<file path="src/rtl/verilab_i2c_pkg.sv">
// -----------------------------------------------------------------------------
// verilab_i2c_pkg
// Shared types and constants for the write-only I2C target receiver.
// Optional feature macro: VERILAB_I2C_STRETCH_EN adds the STRETCH state.
// -----------------------------------------------------------------------------
package verilab_i2c_pkg;

  localparam int I2C_ADDR_W = 7;
  localparam int I2C_BYTE_W = 8;

  typedef enum logic [2:0] {
    ST_IDLE     = 3'd0,
    ST_ADDR     = 3'd1,
    ST_ADDR_ACK = 3'd2,
    ST_DATA     = 3'd3,
    ST_DATA_ACK = 3'd4,
    ST_IGNORE   = 3'd5
`ifdef VERILAB_I2C_STRETCH_EN
    ,ST_STRETCH = 3'd6
`endif
  } i2c_rx_state_e;

  // Address byte selects us only for a write to our 7-bit address.
  function automatic logic addr_is_write_to(input logic [I2C_BYTE_W-1:0] addr_byte,
                                            input logic [I2C_ADDR_W-1:0] target);
    return (addr_byte[I2C_BYTE_W-1:1] == target) && !addr_byte[0];
  endfunction

endpackage

</file>
<file path="src/rtl/verilab_i2c_target_rx_line_filter.sv">
// -----------------------------------------------------------------------------
// verilab_i2c_line_filter
// 2-flop synchronizer followed by a glitch filter for one I2C line. The
// filtered output only follows the synchronized value once it has been seen
// FILTER_LEN consecutive cycles. Everything resets to 1 (bus idle level).
// Ports:
//   clk      - system clock
//   reset    - synchronous active-high reset
//   line_in  - asynchronous pad input
//   line_out - synchronized, filtered line
// -----------------------------------------------------------------------------
module verilab_i2c_line_filter #(
  parameter int FILTER_LEN = 3
) (
  input  logic clk,
  input  logic reset,
  input  logic line_in,
  output logic line_out
);

  logic       sync1_q, sync2_q;
  logic       filt_q, filt_d;
  logic [3:0] cnt_q, cnt_d;

  // cnt_q counts how many consecutive samples have differed from filt_q.
  always_comb begin
    cnt_d  = 4'd0;
    filt_d = filt_q;
    if (sync2_q != filt_q) begin
      if (cnt_q == 4'(FILTER_LEN - 1)) begin
        filt_d = sync2_q;
      end else begin
        cnt_d = cnt_q + 4'd1;
      end
    end
  end

  always_ff @(posedge clk) begin
    if (reset) begin
      sync1_q <= 1'b1;
      sync2_q <= 1'b1;
      filt_q  <= 1'b1;
      cnt_q   <= 4'd0;
    end else begin
      sync1_q <= line_in;
      sync2_q <= sync1_q;
      filt_q  <= filt_d;
      cnt_q   <= cnt_d;
    end
  end

  assign line_out = filt_q;

endmodule

</file>
<file path="src/rtl/verilab_i2c_target_rx.sv">
// -----------------------------------------------------------------------------
// verilab_i2c_target_rx
// Write-only I2C target: detects START/STOP, matches TARGET_ADDR (write only),
// ACKs, and hands data bytes to the core on a valid/ready stream.
// Optional feature macro: VERILAB_I2C_STRETCH_EN - stretch SCL instead of
// NACKing when the output buffer is still full.
// Ports:
//   clk, reset                 - clock, synchronous active-high reset
//   core_i2c_scl_in/sda_in     - asynchronous pad inputs
//   core_i2c_scl_out/sda_out   - tied 0 (open drain)
//   core_i2c_scl_en            - pull SCL low (stretch)
//   core_i2c_sda_en            - pull SDA low (ACK)
//   rx_data/rx_first/rx_valid  - received byte stream, rx_ready from consumer
//   start_det/stop_det         - bus event pulses
//   overflow                   - byte dropped pulse
// -----------------------------------------------------------------------------
module verilab_i2c_target_rx
  import verilab_i2c_pkg::*;
#(
  parameter int                    FILTER_LEN  = 3,
  parameter logic [I2C_ADDR_W-1:0] TARGET_ADDR = 7'h42
) (
  input  logic                  clk,
  input  logic                  reset,
  input  logic                  core_i2c_scl_in,
  input  logic                  core_i2c_sda_in,
  output logic                  core_i2c_scl_out,
  output logic                  core_i2c_scl_en,
  output logic                  core_i2c_sda_out,
  output logic                  core_i2c_sda_en,
  output logic [I2C_BYTE_W-1:0] rx_data,
  output logic                  rx_first,
  output logic                  rx_valid,
  input  logic                  rx_ready,
  output logic                  start_det,
  output logic                  stop_det,
  output logic                  overflow
);

  logic scl_f, sda_f;

  verilab_i2c_line_filter #(.FILTER_LEN(FILTER_LEN)) u_scl_filt (
    .clk(clk), .reset(reset), .line_in(core_i2c_scl_in), .line_out(scl_f));
  verilab_i2c_line_filter #(.FILTER_LEN(FILTER_LEN)) u_sda_filt (
    .clk(clk), .reset(reset), .line_in(core_i2c_sda_in), .line_out(sda_f));

  i2c_rx_state_e         state_q, state_d;
  logic [2:0]            bit_cnt_q, bit_cnt_d;
  logic [I2C_BYTE_W-1:0] shift_q, shift_d;
  logic                  byte_done_q, byte_done_d;  // 8th rise seen in DATA
  logic                  ack_drive_q, ack_drive_d;  // address ACK slot active
  logic                  first_q, first_d;
  logic [I2C_BYTE_W-1:0] rx_data_q, rx_data_d;
  logic                  rx_first_q, rx_first_d;
  logic                  rx_valid_q, rx_valid_d;
  logic                  sda_en_q, sda_en_d;
  logic                  overflow_q, overflow_d;
  logic                  scl_prev_q, sda_prev_q;
`ifdef VERILAB_I2C_STRETCH_EN
  logic                  scl_en_q, scl_en_d;
`endif

  logic                  scl_rise, scl_fall, start_ev, stop_ev, buf_free;
  logic [I2C_BYTE_W-1:0] byte_in;

  assign scl_rise = scl_f & ~scl_prev_q;
  assign scl_fall = ~scl_f & scl_prev_q;
  assign start_ev = scl_f & scl_prev_q & sda_prev_q & ~sda_f;
  assign stop_ev  = scl_f & scl_prev_q & ~sda_prev_q & sda_f;
  assign byte_in  = {shift_q[I2C_BYTE_W-2:0], sda_f};
  // Free if empty, or the consumer is taking the current byte this cycle.
  assign buf_free = ~rx_valid_q | rx_ready;

  always_comb begin
    state_d     = state_q;
    bit_cnt_d   = bit_cnt_q;
    shift_d     = shift_q;
    byte_done_d = byte_done_q;
    ack_drive_d = ack_drive_q;
    first_d     = first_q;
    rx_data_d   = rx_data_q;
    rx_first_d  = rx_first_q;
    rx_valid_d  = rx_valid_q & ~rx_ready;
    sda_en_d    = sda_en_q;
    overflow_d  = 1'b0;
`ifdef VERILAB_I2C_STRETCH_EN
    scl_en_d    = scl_en_q;
`endif

    case (state_q)
      ST_ADDR: begin
        if (scl_rise) begin
          shift_d   = byte_in;
          bit_cnt_d = bit_cnt_q + 3'd1;
          if (bit_cnt_q == 3'd7) begin
            ack_drive_d = 1'b0;
            state_d = addr_is_write_to(byte_in, TARGET_ADDR) ? ST_ADDR_ACK : ST_IGNORE;
          end
        end
      end
      ST_ADDR_ACK: begin
        if (scl_fall) begin
          if (!ack_drive_q) begin
            sda_en_d    = 1'b1;
            ack_drive_d = 1'b1;
          end else begin
            sda_en_d    = 1'b0;
            ack_drive_d = 1'b0;
            first_d     = 1'b1;
            state_d     = ST_DATA;
          end
        end
      end
      ST_DATA: begin
        if (scl_rise) begin
          shift_d   = byte_in;
          bit_cnt_d = bit_cnt_q + 3'd1;
          if (bit_cnt_q == 3'd7) byte_done_d = 1'b1;
        end else if (scl_fall && byte_done_q) begin
          byte_done_d = 1'b0;
          if (buf_free) begin
            rx_data_d  = shift_q;
            rx_first_d = first_q;
            rx_valid_d = 1'b1;
            sda_en_d   = 1'b1;
            first_d    = 1'b0;
            state_d    = ST_DATA_ACK;
          end else begin
`ifdef VERILAB_I2C_STRETCH_EN
            scl_en_d   = 1'b1;
            state_d    = ST_STRETCH;
`else
            overflow_d = 1'b1;
            state_d    = ST_DATA_ACK;
`endif
          end
        end
      end
      ST_DATA_ACK: begin
        if (scl_fall) begin
          sda_en_d = 1'b0;
          state_d  = ST_DATA;
        end
      end
`ifdef VERILAB_I2C_STRETCH_EN
      ST_STRETCH: begin
        if (buf_free) begin
          rx_data_d  = shift_q;
          rx_first_d = first_q;
          rx_valid_d = 1'b1;
          sda_en_d   = 1'b1;
          first_d    = 1'b0;
          scl_en_d   = 1'b0;
          state_d    = ST_DATA_ACK;
        end
      end
`endif
      ST_IDLE, ST_IGNORE: ;
      default: state_d = ST_IDLE;
    endcase

    // Bus conditions override whatever the byte/ACK logic decided.
    if (start_ev || stop_ev) begin
      state_d     = start_ev ? ST_ADDR : ST_IDLE;
      bit_cnt_d   = 3'd0;
      byte_done_d = 1'b0;
      ack_drive_d = 1'b0;
      sda_en_d    = 1'b0;
`ifdef VERILAB_I2C_STRETCH_EN
      scl_en_d    = 1'b0;
`endif
    end
  end

  always_ff @(posedge clk) begin
    if (reset) begin
      state_q     <= ST_IDLE;
      bit_cnt_q   <= 3'd0;
      shift_q     <= '0;
      byte_done_q <= 1'b0;
      ack_drive_q <= 1'b0;
      first_q     <= 1'b0;
      rx_data_q   <= '0;
      rx_first_q  <= 1'b0;
      rx_valid_q  <= 1'b0;
      sda_en_q    <= 1'b0;
      overflow_q  <= 1'b0;
      scl_prev_q  <= 1'b1;
      sda_prev_q  <= 1'b1;
`ifdef VERILAB_I2C_STRETCH_EN
      scl_en_q    <= 1'b0;
`endif
    end else begin
      state_q     <= state_d;
      bit_cnt_q   <= bit_cnt_d;
      shift_q     <= shift_d;
      byte_done_q <= byte_done_d;
      ack_drive_q <= ack_drive_d;
      first_q     <= first_d;
      rx_data_q   <= rx_data_d;
      rx_first_q  <= rx_first_d;
      rx_valid_q  <= rx_valid_d;
      sda_en_q    <= sda_en_d;
      overflow_q  <= overflow_d;
      scl_prev_q  <= scl_f;
      sda_prev_q  <= sda_f;
`ifdef VERILAB_I2C_STRETCH_EN
      scl_en_q    <= scl_en_d;
`endif
    end
  end

  assign core_i2c_scl_out = 1'b0;
  assign core_i2c_sda_out = 1'b0;
  assign core_i2c_sda_en  = sda_en_q;
`ifdef VERILAB_I2C_STRETCH_EN
  assign core_i2c_scl_en  = scl_en_q;
`else
  assign core_i2c_scl_en  = 1'b0;
`endif
  assign rx_data   = rx_data_q;
  assign rx_first  = rx_first_q;
  assign rx_valid  = rx_valid_q;
  assign overflow  = overflow_q;
  assign start_det = start_ev;
  assign stop_det  = stop_ev;

endmodule

</file>
<file path="config.mk">
export PLATFORM = ihp-sg13g2
export DESIGN_NAME = verilab_i2c_target_rx
export DESIGN_NICKNAME = d
export VERILOG_FILES = /design/src/rtl/verilab_i2c_pkg.sv /design/src/rtl/verilab_i2c_target_rx_line_filter.sv /design/src/rtl/verilab_i2c_target_rx.sv
export SDC_FILE = /design/constraint.sdc
export NUM_CORES = 1
export LEC_CHECK = 0
export ABC_AREA = 1
export BUFFER_PORTS_ARGS = -buffer_cell sg13g2_buf_1
export CAP_MARGIN = 20
export CORE_MARGIN = 18
export CORE_UTILIZATION = 54
export CTS_BUF_LIST = sg13g2_buf_2 sg13g2_buf_4 sg13g2_buf_8
export DETAILED_ROUTE_END_ITERATION = 8
export GPL_TIMING_DRIVEN = 1
export PLACE_DENSITY = 0.78
export SLEW_MARGIN = 30
export SYNTH_ARGS = -nofsm -noshare
export SYNTH_HDL_FRONTEND = slang
export SYNTH_SLANG_ARGS = --single-unit
</file>
<file path="constraint.sdc">
create_clock -name clk -period 0.85 [get_ports clk]
set_input_delay 0.1275 -clock clk [delete_from_list [all_inputs] [get_ports clk]]
set_output_delay 0.1275 -clock clk [all_outputs]
set_load 0.01 [all_outputs]
</file>
==> flow_summary.toml, run 1 <==
[power_and_ir_drop]
powerDensity_nw_per_um2 = 699
power_leakage_nw = 138
ir_drop_mv = 6.77
total_power_mw = 3.91

[outcome]
violations = "negative setup slack"
status = "complete, but fails checks"

[global_routing]
grt_max_degree = 9
antenna_found_initial = 0
grt_pass1_wl_um = 11500
grt_use_total_pct = 7.03
grt_pass1_vias = 1978
overflow = 0

[yosys]
avgSynthCellArea_sq_um = 16.2
synth_cell_types = 27
ys_seq_area_share_pct = 54.9
syn-instance-count = 248
ys_ff_latch = 45
ys_warn_count = 1
syn_area_sq_um = 4020

[sta]
max_slew_margin_pct = 93.9
drv_fanout = 0
hold_ws_ns = 0.0518
slew_violations = 0
fin_crit_sh_pct = 123
setup_viol = 31
fin_ws_ns = -0.199
fin_skew_ns = 0.00794
hold_violations = 0
fmax_mhz = 953
rsz0062_at_grt = "yes"
period_needed_ns = 1.05
tightest_slew_ns = 0.153
tns_ns = -4.03

[routing]
antenna_left = 0
vias = 2038
wl_per_cell_um = 18.6
drt-initial-drc-count = 84
drc = 0
vias_per_cell = 5.00
drt_pass1_iterations = 4
finalWirelength_um = 7590

[layout]
multi_input_area_sq_um = 1610
n_fill_cell = 274
stdcell_count = 408
antenna_cells = 0
final_common_cell = "buf_1"
nets = 408
ff_latch_area_sq_um = 2220
post-route-util_pct = 78.3
final_cell_mix = "buf_1, tiehi, dfrbpq_1"
area_growth_pct = 39.2
layout-drive-gt1-share_pct = 28.4

[critical_path]
r2r-start = "u_scl_filt.line_out"
startpoint_type = "register"
end_kind = "register"
critPathLaunch = "u_scl_filt.line_out"
worst-endpoint-arrival_ns = 1.15
cp.required_ns = 0.95
critical_path_class = "register to register"
reg2reg_slack_ns = -0.20
crit_fanout = 4

[job]
maxCapViolCount = 0

[place]
dp_cells = 375
hpwl_um = 5170
gp_congestion = 0.458
io_buffers = 18

[worst_hold_path]
hp-class = "input pin to register"
holdCritStartpoint = "core_i2c_scl_in"

[die]
taps = 0
num_rows = 22
io_pins = 22
die_w_um = 122
dieArea_sq_um = 15000
core_sq_um = 7150
start_util_pct = 56.2
die_y_um = 122

[clocking]
cts_buffers = 9
cts_sinks = 45
cts_root_buffer = "buf_4"
cts_tree = "done"
htreeDepth = 3
cts_buffer_depth = 2
holdBufCountCts = 0
clock_latency_ns = 0.23
clk_pin_slew_ns = 0.05
repair_timing:
action,in CTS,in global routing
gates resized for setup,13,38
setup buffers,8,10
setup endpoints to repair,35,41
pin swaps,7,15
sequential cells by signal, summed over array words and instances (netlist names):
signal,count
rx_data,8
shift_q,8
u_scl_filt.cnt_q,4
u_sda_filt.cnt_q,4
bit_cnt_q,3
state_q,3
ack_drive_q,1
byte_done_q,1
core_i2c_sda_en,1
first_q,1
overflow,1
rx_first,1
rx_valid,1
scl_prev_q,1
sda_prev_q,1
u_scl_filt.line_out,1
u_scl_filt.sync1_q,1
u_scl_filt.sync2_q,1
u_sda_filt.line_out,1
u_sda_filt.sync1_q,1
u_sda_filt.sync2_q,1
power breakdown:
group / switching (mW) / internal, mW
clock network: 0.477 / 0.489
logic: 0.0739 / 0.0378
registers: 0.00436 / 2.83
total: 0.556 / 3.35
worst paths after layout:
kind                        endpoint  cells past startpoint
setup / recovery          state_q[0]                      9
hold reg to reg   u_scl_filt.sync2_q                      1
hold / removal    u_scl_filt.sync1_q                      2
setup reg to reg          state_q[0]                      9
cell usage after synthesis:
cell type	instances	area share, %
dfrbpq_1	45	55
inv_1	36	4.9
o21ai_1	24	5.4
nand2_1	23	4.2
nor2_1	23	4.2
a21oi_1	18	4.1
nand2_2	12	3.3
a21oi_2	10	3.6
nor3_1	9	2.0
nor2_2	6	1.6
buf_1	5	0.90
nand2b_1	5	1.1
nand3_1	5	1.1
nor3_2	5	2.0
xor2_1	5	1.8
nor2b_2	3	0.95
inv_4	2	0.54
nand3b_1	2	0.63
nor4_1	2	0.54
buf_2	1	0.23
buf_8	1	0.59
inv_2	1	0.18
inv_8	1	0.45
nand4_1	1	0.27
nor2b_1	1	0.23
tiehi	1	0.18
tielo	1	0.18
critical path, stage by stage, from the launching register on:
cell and delay, ns:
dfrbpq_2 0.20, buf_8 0.08, inv_8 0.02, nand3_1 0.13
nand2_1 0.09, nor2b_2 0.14, nand2_2 0.09, nand2_2 0.05
nand2_2 0.06, a21oi_2 0.06
final cells by class:
cell class / instances / share of cell area [%]
sequential: 45 / 39.7
multi-input combinational: 154 / 28.7
timing repair buffer: 105 / 17.6
tie: 48 / 6.23
inverter: 40 / 4.54
clock buffer: 13 / 2.98
clock inverter: 3 / 0.292
stage by stage:
step	worst slack [ns]	area, sq um
2_1_floorplan	-0.0182	4360
3_3_place_gp	-0.130	5000
3_5_place_dp	-0.160	5000
4_1_cts	-0.179	5300
5_1_grt	-0.247	5590
6_report	-0.199	5590
metal layers:
layer   routed length [um]  track usage [%]  share of wire, %
Metal2                4420             19.7                58
Metal3                2770             9.43                36
Metal4                 407            0.256               5.4
Metal5                   0                0                 0
cells by family after synthesis:
logic type | after synthesis | share of synthesized area, %
compound gates | 52 | 13.1
simple gates | 97 | 22.1
xor+xnor | 5 | 1.81
flops | 45 | 54.9
other cells | 2 | 0.361
buf+inv | 47 | 7.77
(Power assumes the default switching activity.)
==> inputs of run 2 (changes only) <==
--- a/config.mk
+++ b/config.mk
@@ -8,12 +8,13 @@
 export ABC_AREA = 1
 export BUFFER_PORTS_ARGS = -buffer_cell sg13g2_buf_1
 export CAP_MARGIN = 20
+export CORE_ASPECT_RATIO = 1.5
 export CORE_MARGIN = 18
 export CORE_UTILIZATION = 54
 export CTS_BUF_LIST = sg13g2_buf_2 sg13g2_buf_4 sg13g2_buf_8
 export DETAILED_ROUTE_END_ITERATION = 8
 export GPL_TIMING_DRIVEN = 1
-export PLACE_DENSITY = 0.78
+export PLACE_DENSITY = 0.79
 export SLEW_MARGIN = 30
 export SYNTH_ARGS = -nofsm -noshare
 export SYNTH_HDL_FRONTEND = slang
==> run 2 against run 1 <==
Compared with the run above: critical endpoint is now stop_det; combinational power about the same; the flow still finishes with violations (negative setup slack); critical path depth is 4 lower; core utilization decreased by 0.97 points; fmax rose by 2.5%; highest routed layer unchanged; clock skew about the same; first-iteration DRC count decreased by 4.8%; sequential power barely moved; non-clock buffer count is 1 higher; count of clock-buffer cells in the layout did not move.
==> flow_summary.toml, run 2 (synthesis gave the netlist of run 1 again) <==
[die]
start_util_pct = 56.2
die_y_um = 142
die_w_um = 106
num_rows = 27
dieArea_sq_um = 15100
taps = 0
core_sq_um = 7150
io_pins = 22

[power_and_ir_drop]
intPower_mw = 3.36
p_sw_mw = 0.550
p_seq_share_pct = 72.4
swShare_pct = 14.1
powerDensity_nw_per_um2 = 707
total_power_mw = 3.91
ir_drop_mv = 5.72
power_leakage_nw = 136
comb_power_share_pct = 2.9
p_clk_share_pct = 24.7

[clocking]
cts_sinks = 45
htreeDepth = 3
cts_root_buffer = "buf_4"
clk_pin_slew_ns = 0.05
cts_buffers = 9
cts_tree = "done"
cts_buffer_depth = 2
clock_latency_ns = 0.23

[sta]
period_needed_ns = 1.02
setup_viol = 35
max_slew_margin_pct = 92.6
drv_fanout = 0
slew_violations = 0
tightest_slew_ns = 0.184
fin_skew_ns = 0.00811
rsz0062_at_grt = "yes"
hold_violations = 0
tns_ns = -4.12
fmax_mhz = 977
fin_ws_ns = -0.174
hold_ws_ns = 0.0522
fin_crit_sh_pct = 120

[layout]
layout-drive-gt1-share_pct = 24.4
final_cell_mix = "buf_1, tiehi, dfrbpq_1"
area_growth_pct = 37.6
post-route-util_pct = 77.3
antenna_cells = 0
final_common_cell = "buf_1"
nets = 409

[place]
dpl_worst_slack_ns = -0.114
io_buffers = 18
gp_congestion = 0.466
hpwl_um = 4980

[routing]
finalWirelength_um = 6870
antenna_left = 0
drc = 0
metal2_length_um = 4130
vias_per_cell = 4.83
wl_per_cell_um = 16.8
metal4WireLength_um = 218
vias = 1977
wl_metal3_um = 2520
drt_pass1_iterations = 4
drt-initial-drc-count = 80

[global_routing]
antenna_found_initial = 0
grt_use_total_pct = 6.44
grt_pass1_wl_um = 10600
grt_max_degree = 9
overflow = 0
grt_pass1_vias = 1932

[critical_path]
crit_fanout = 3
cp.required_ns = 0.72
critical_path_class = "register to primary output"
worst-endpoint-arrival_ns = 0.90
end_kind = "primary output"
startpoint_type = "register"

[outcome]
violations = "negative setup slack"
status = "complete, but fails checks"

[job]
maxCapViolCount = 0

[worst_hold_path]
hp-class = "input pin to register"
run 2: through the flow:
stage               cell area (sq um)  instances
global placement                 5030        376
finish                           5530        409
CTS                              5320        399
global route                     5530        409
floorplan                        4360        294
detailed placement               5030        376
run 2: path summary, 6_finish.rpt:
check             slack (ns)                  to                start  cells after the start
setup / recovery       -0.17            stop_det  u_scl_filt.line_out                      5
hold reg to reg         0.27  u_scl_filt.sync2_q   u_scl_filt.sync1_q                      1
setup reg to reg       -0.16          shift_q[5]  u_scl_filt.line_out                      9
hold / removal          0.05  u_scl_filt.sync1_q      core_i2c_scl_in                      2
run 2: worst max-delay path: stages, from the launching register on:
cell and delay, ns:
dfrbpq_2 0.20, buf_2 0.08, nand2_2 0.07, nor3_2 0.13, buf_1 0.10, buf_2 0.08
run 2: timing repair:
action | CTS | global route
setup buffers | 8 | 12
setup endpoints to repair | 34 | 39
resized for setup | 16 | 22
pin swaps | 6 | 10
hold buffers | 0 | 0
run 2: metal layers:
metal   vias to the layer above  part of all wire, %  track usage (%)
Metal2                      845                   60             18.3
Metal5                        -                    0                0
Metal4                        0                  3.2            0.222
Metal3                       36                   37             8.37
Metal1                     1096                    -                -
run 2: cell type report:
type / count / area, sq um
inverters: 40 / 249
fillers: 311 / 1620
clock buffers: 13 / 167
clock inverters: 3 / 16.3
repair buffers: 106 / 963
flip-flops and latches: 45 / 2210
multi-input cells: 154 / 1570
tie cells: 48 / 348
run 2: power by group through the flow:
| stage | Clock (mW) | Combinational (mW) | Sequential [mW] |
|---|---|---|---|
| detailed placement | 0 | 0.0981 | 2.86 |
| global placement | 0 | 0.0967 | 2.86 |
| floorplan | 0 | 0.0619 | 2.86 |
| CTS | 0.999 | 0.100 | 2.83 |
| global route | 1.08 | 0.127 | 2.82 |
| finish | 0.966 | 0.113 | 2.83 |
==> inputs of run 3 (changes only) <==
--- a/config.mk
+++ b/config.mk
@@ -8,13 +8,15 @@
 export ABC_AREA = 1
 export BUFFER_PORTS_ARGS = -buffer_cell sg13g2_buf_1
 export CAP_MARGIN = 20
+export CELL_PAD_IN_SITES_DETAIL_PLACEMENT = 1
+export CELL_PAD_IN_SITES_GLOBAL_PLACEMENT = 1
 export CORE_ASPECT_RATIO = 1.5
 export CORE_MARGIN = 18
-export CORE_UTILIZATION = 54
+export CORE_UTILIZATION = 43
 export CTS_BUF_LIST = sg13g2_buf_2 sg13g2_buf_4 sg13g2_buf_8
 export DETAILED_ROUTE_END_ITERATION = 8
 export GPL_TIMING_DRIVEN = 1
-export PLACE_DENSITY = 0.79
+export PLACE_DENSITY_LB_ADDON = 0.1
 export SLEW_MARGIN = 30
 export SYNTH_ARGS = -nofsm -noshare
 export SYNTH_HDL_FRONTEND = slang
==> run 3 against run 2 <==
Compared with the run above: the run still ends with negative setup slack unresolved; worst setup slack worse by 0.011 ns; hold slack got worse by 0.0065 ns; fmax is 1.1% lower; clock skew up 0.00058 ns; non-clock buffer count grew 1; cell count increased by 0.24%; sequential share of layout area is 0.44 points lower; combinational power barely moved; die area grew 18%; global-route usage about the same; cell area grew 1.1%.
==> flow_summary.toml, run 3 (synthesis gave the netlist of run 1 again) <==
[die]
die_w_um = 115
taps = 0
num_rows = 31
start_util_pct = 43.8
core_sq_um = 9170
dieArea_sq_um = 17700
die_y_um = 154
io_pins = 22

[power_and_ir_drop]
power_leakage_nw = 205
ir_drop_mv = 7.11
powerDensity_nw_per_um2 = 704
intPower_mw = 3.35
p_clk_share_pct = 25.3
p_seq_share_pct = 71.8
p_sw_mw = 0.580
swShare_pct = 14.7
comb_power_share_pct = 2.9
total_power_mw = 3.93

[outcome]
status = "complete, but fails checks"
violations = "negative setup slack"

[place]
gp_congestion = 0.470
placed_area_sq_um = 5060
hpwl_um = 5830
dpl_worst_slack_ns = -0.130
io_buffers = 18

[layout]
layout-drive-gt1-share_pct = 27.6
area_growth_pct = 39.1
n_fill_cell = 665
final_common_cell = "buf_1"
final_cell_area_sq_um = 5590
nets = 410
antenna_cells = 0
post-route-util_pct = 61.0
final_cell_mix = "buf_1, tiehi, dfrbpq_1"

[critical_path]
critical_path.slowest_cell = "dfrbpq_2"
r2r-start = "state_q[2]"
r2r_end = "state_q[0]"
reg2reg_slack_ns = -0.19
cp_cell_sequence = "nor2_2 -> nor2b_2 -> nor2_1 -> nor2_2 -> nand2_2 -> nand2_2 -> nand2_2 -> a21oi_2"
startpoint_type = "register"
slowest_delay_ns = 0.24
critical_path_class = "register to register"
worst-endpoint-arrival_ns = 1.15
rr_worst_depth = 8
crit_path_frequent_cell = "nand2_2"
crit_fanout = 5
cp.required_ns = 0.97
cp.depth = 8
cp.buffers_inverters = 0
end_kind = "register"
crit_family = "simple AND/OR/NAND/NOR gates"

[routing]
drt-initial-drc-count = 99
drc = 0
metal2_length_um = 5030
top_layer = "Metal4"
vias = 1960
antenna_left = 0
wl_metal3_um = 2690
wl_per_cell_um = 19.1
drt_pass1_iterations = 4
vias_per_cell = 4.78
finalWirelength_um = 7840
metal4WireLength_um = 120

[sta]
hold_violations = 0
drv_fanout = 0
tns_ns = -3.63
tightest_slew_ns = 0.225
fin_crit_sh_pct = 122
fmax_mhz = 966
slew_violations = 0
rsz0062_at_grt = "yes"
setup_viol = 35
fin_skew_ns = 0.00869
period_needed_ns = 1.04
fin_ws_ns = -0.185
max_slew_margin_pct = 91.0

[global_routing]
grt_pass1_wl_um = 12500
antenna_found_initial = 0
grt_use_total_pct = 6.44
overflow = 0
grt_max_degree = 9
grt_pass1_vias = 2005

[clocking]
htreeDepth = 3
clock_latency_ns = 0.24
cts_buffer_depth = 2
cts_tree = "done"
cts_sinks = 45
cts_root_buffer = "buf_4"
clk_pin_slew_ns = 0.05
cts_buffers = 9

[job]
maxCapViolCount = 0

[worst_hold_path]
min_to = "u_scl_filt.sync1_q"
hp-class = "input pin to register"
hold_depth = 2
holdCritStartpoint = "core_i2c_scl_in"
==> run 3: layout make-up <==
cell class	count	area [sq um]	area share, %
clock inverter	3	16.3	0.292
inverter	40	252	4.51
sequential	45	2210	39.6
multi-input combinational	154	1580	28.3
timing repair buffer	107	1010	18.1
tie	48	348	6.23
clock buffer	13	167	2.99
==> run 3: per-stage QoR <==
step,hold slack [ns],cells
floorplan,0.177,294
global placement,0.254,379
detailed placement,0.267,379
CTS,0.0346,404
global route,0.0153,410
finish,0.0457,410
==> run 3: worst max-delay path by stage <==
stage / endpoint / slack [ns] / start
finish: state_q[0] / -0.19 / state_q[2]
global route: state_q[0] / -0.26 / u_scl_filt.line_out
CTS: start_det / -0.14 / u_scl_filt.line_out
detailed placement: state_q[0] / -0.13 / u_scl_filt.line_out
global placement: state_q[1] / -0.11 / u_scl_filt.line_out
floorplan: state_q[0] / -0.02 / state_q[2]
==> run 3: per-layer routing <==
metal	up-vias	global-route usage [%]
Metal3	16	8.06
Metal5	-	0
Metal4	0	0
Metal2	851	18.7
Metal1	1093	-
==> run 3: timing repair <==
item / in CTS / in global routing
gates resized for setup: 17 / 30
endpoints found under the hold margin: 0 / 0
pin swaps: 6 / 12
setup endpoints to repair: 33 / 40
setup buffers: 11 / 7
hold buffers: 0 / 0
==> run 3: power groups by stage <==
stage               Combinational, mW  Clock [mW]  Sequential (mW)
finish                          0.114       0.994             2.83
CTS                             0.105        1.03             2.82
global placement               0.0985           0             2.86
floorplan                      0.0619           0             2.86
global route                    0.130        1.14             2.82
detailed placement              0.100           0             2.87
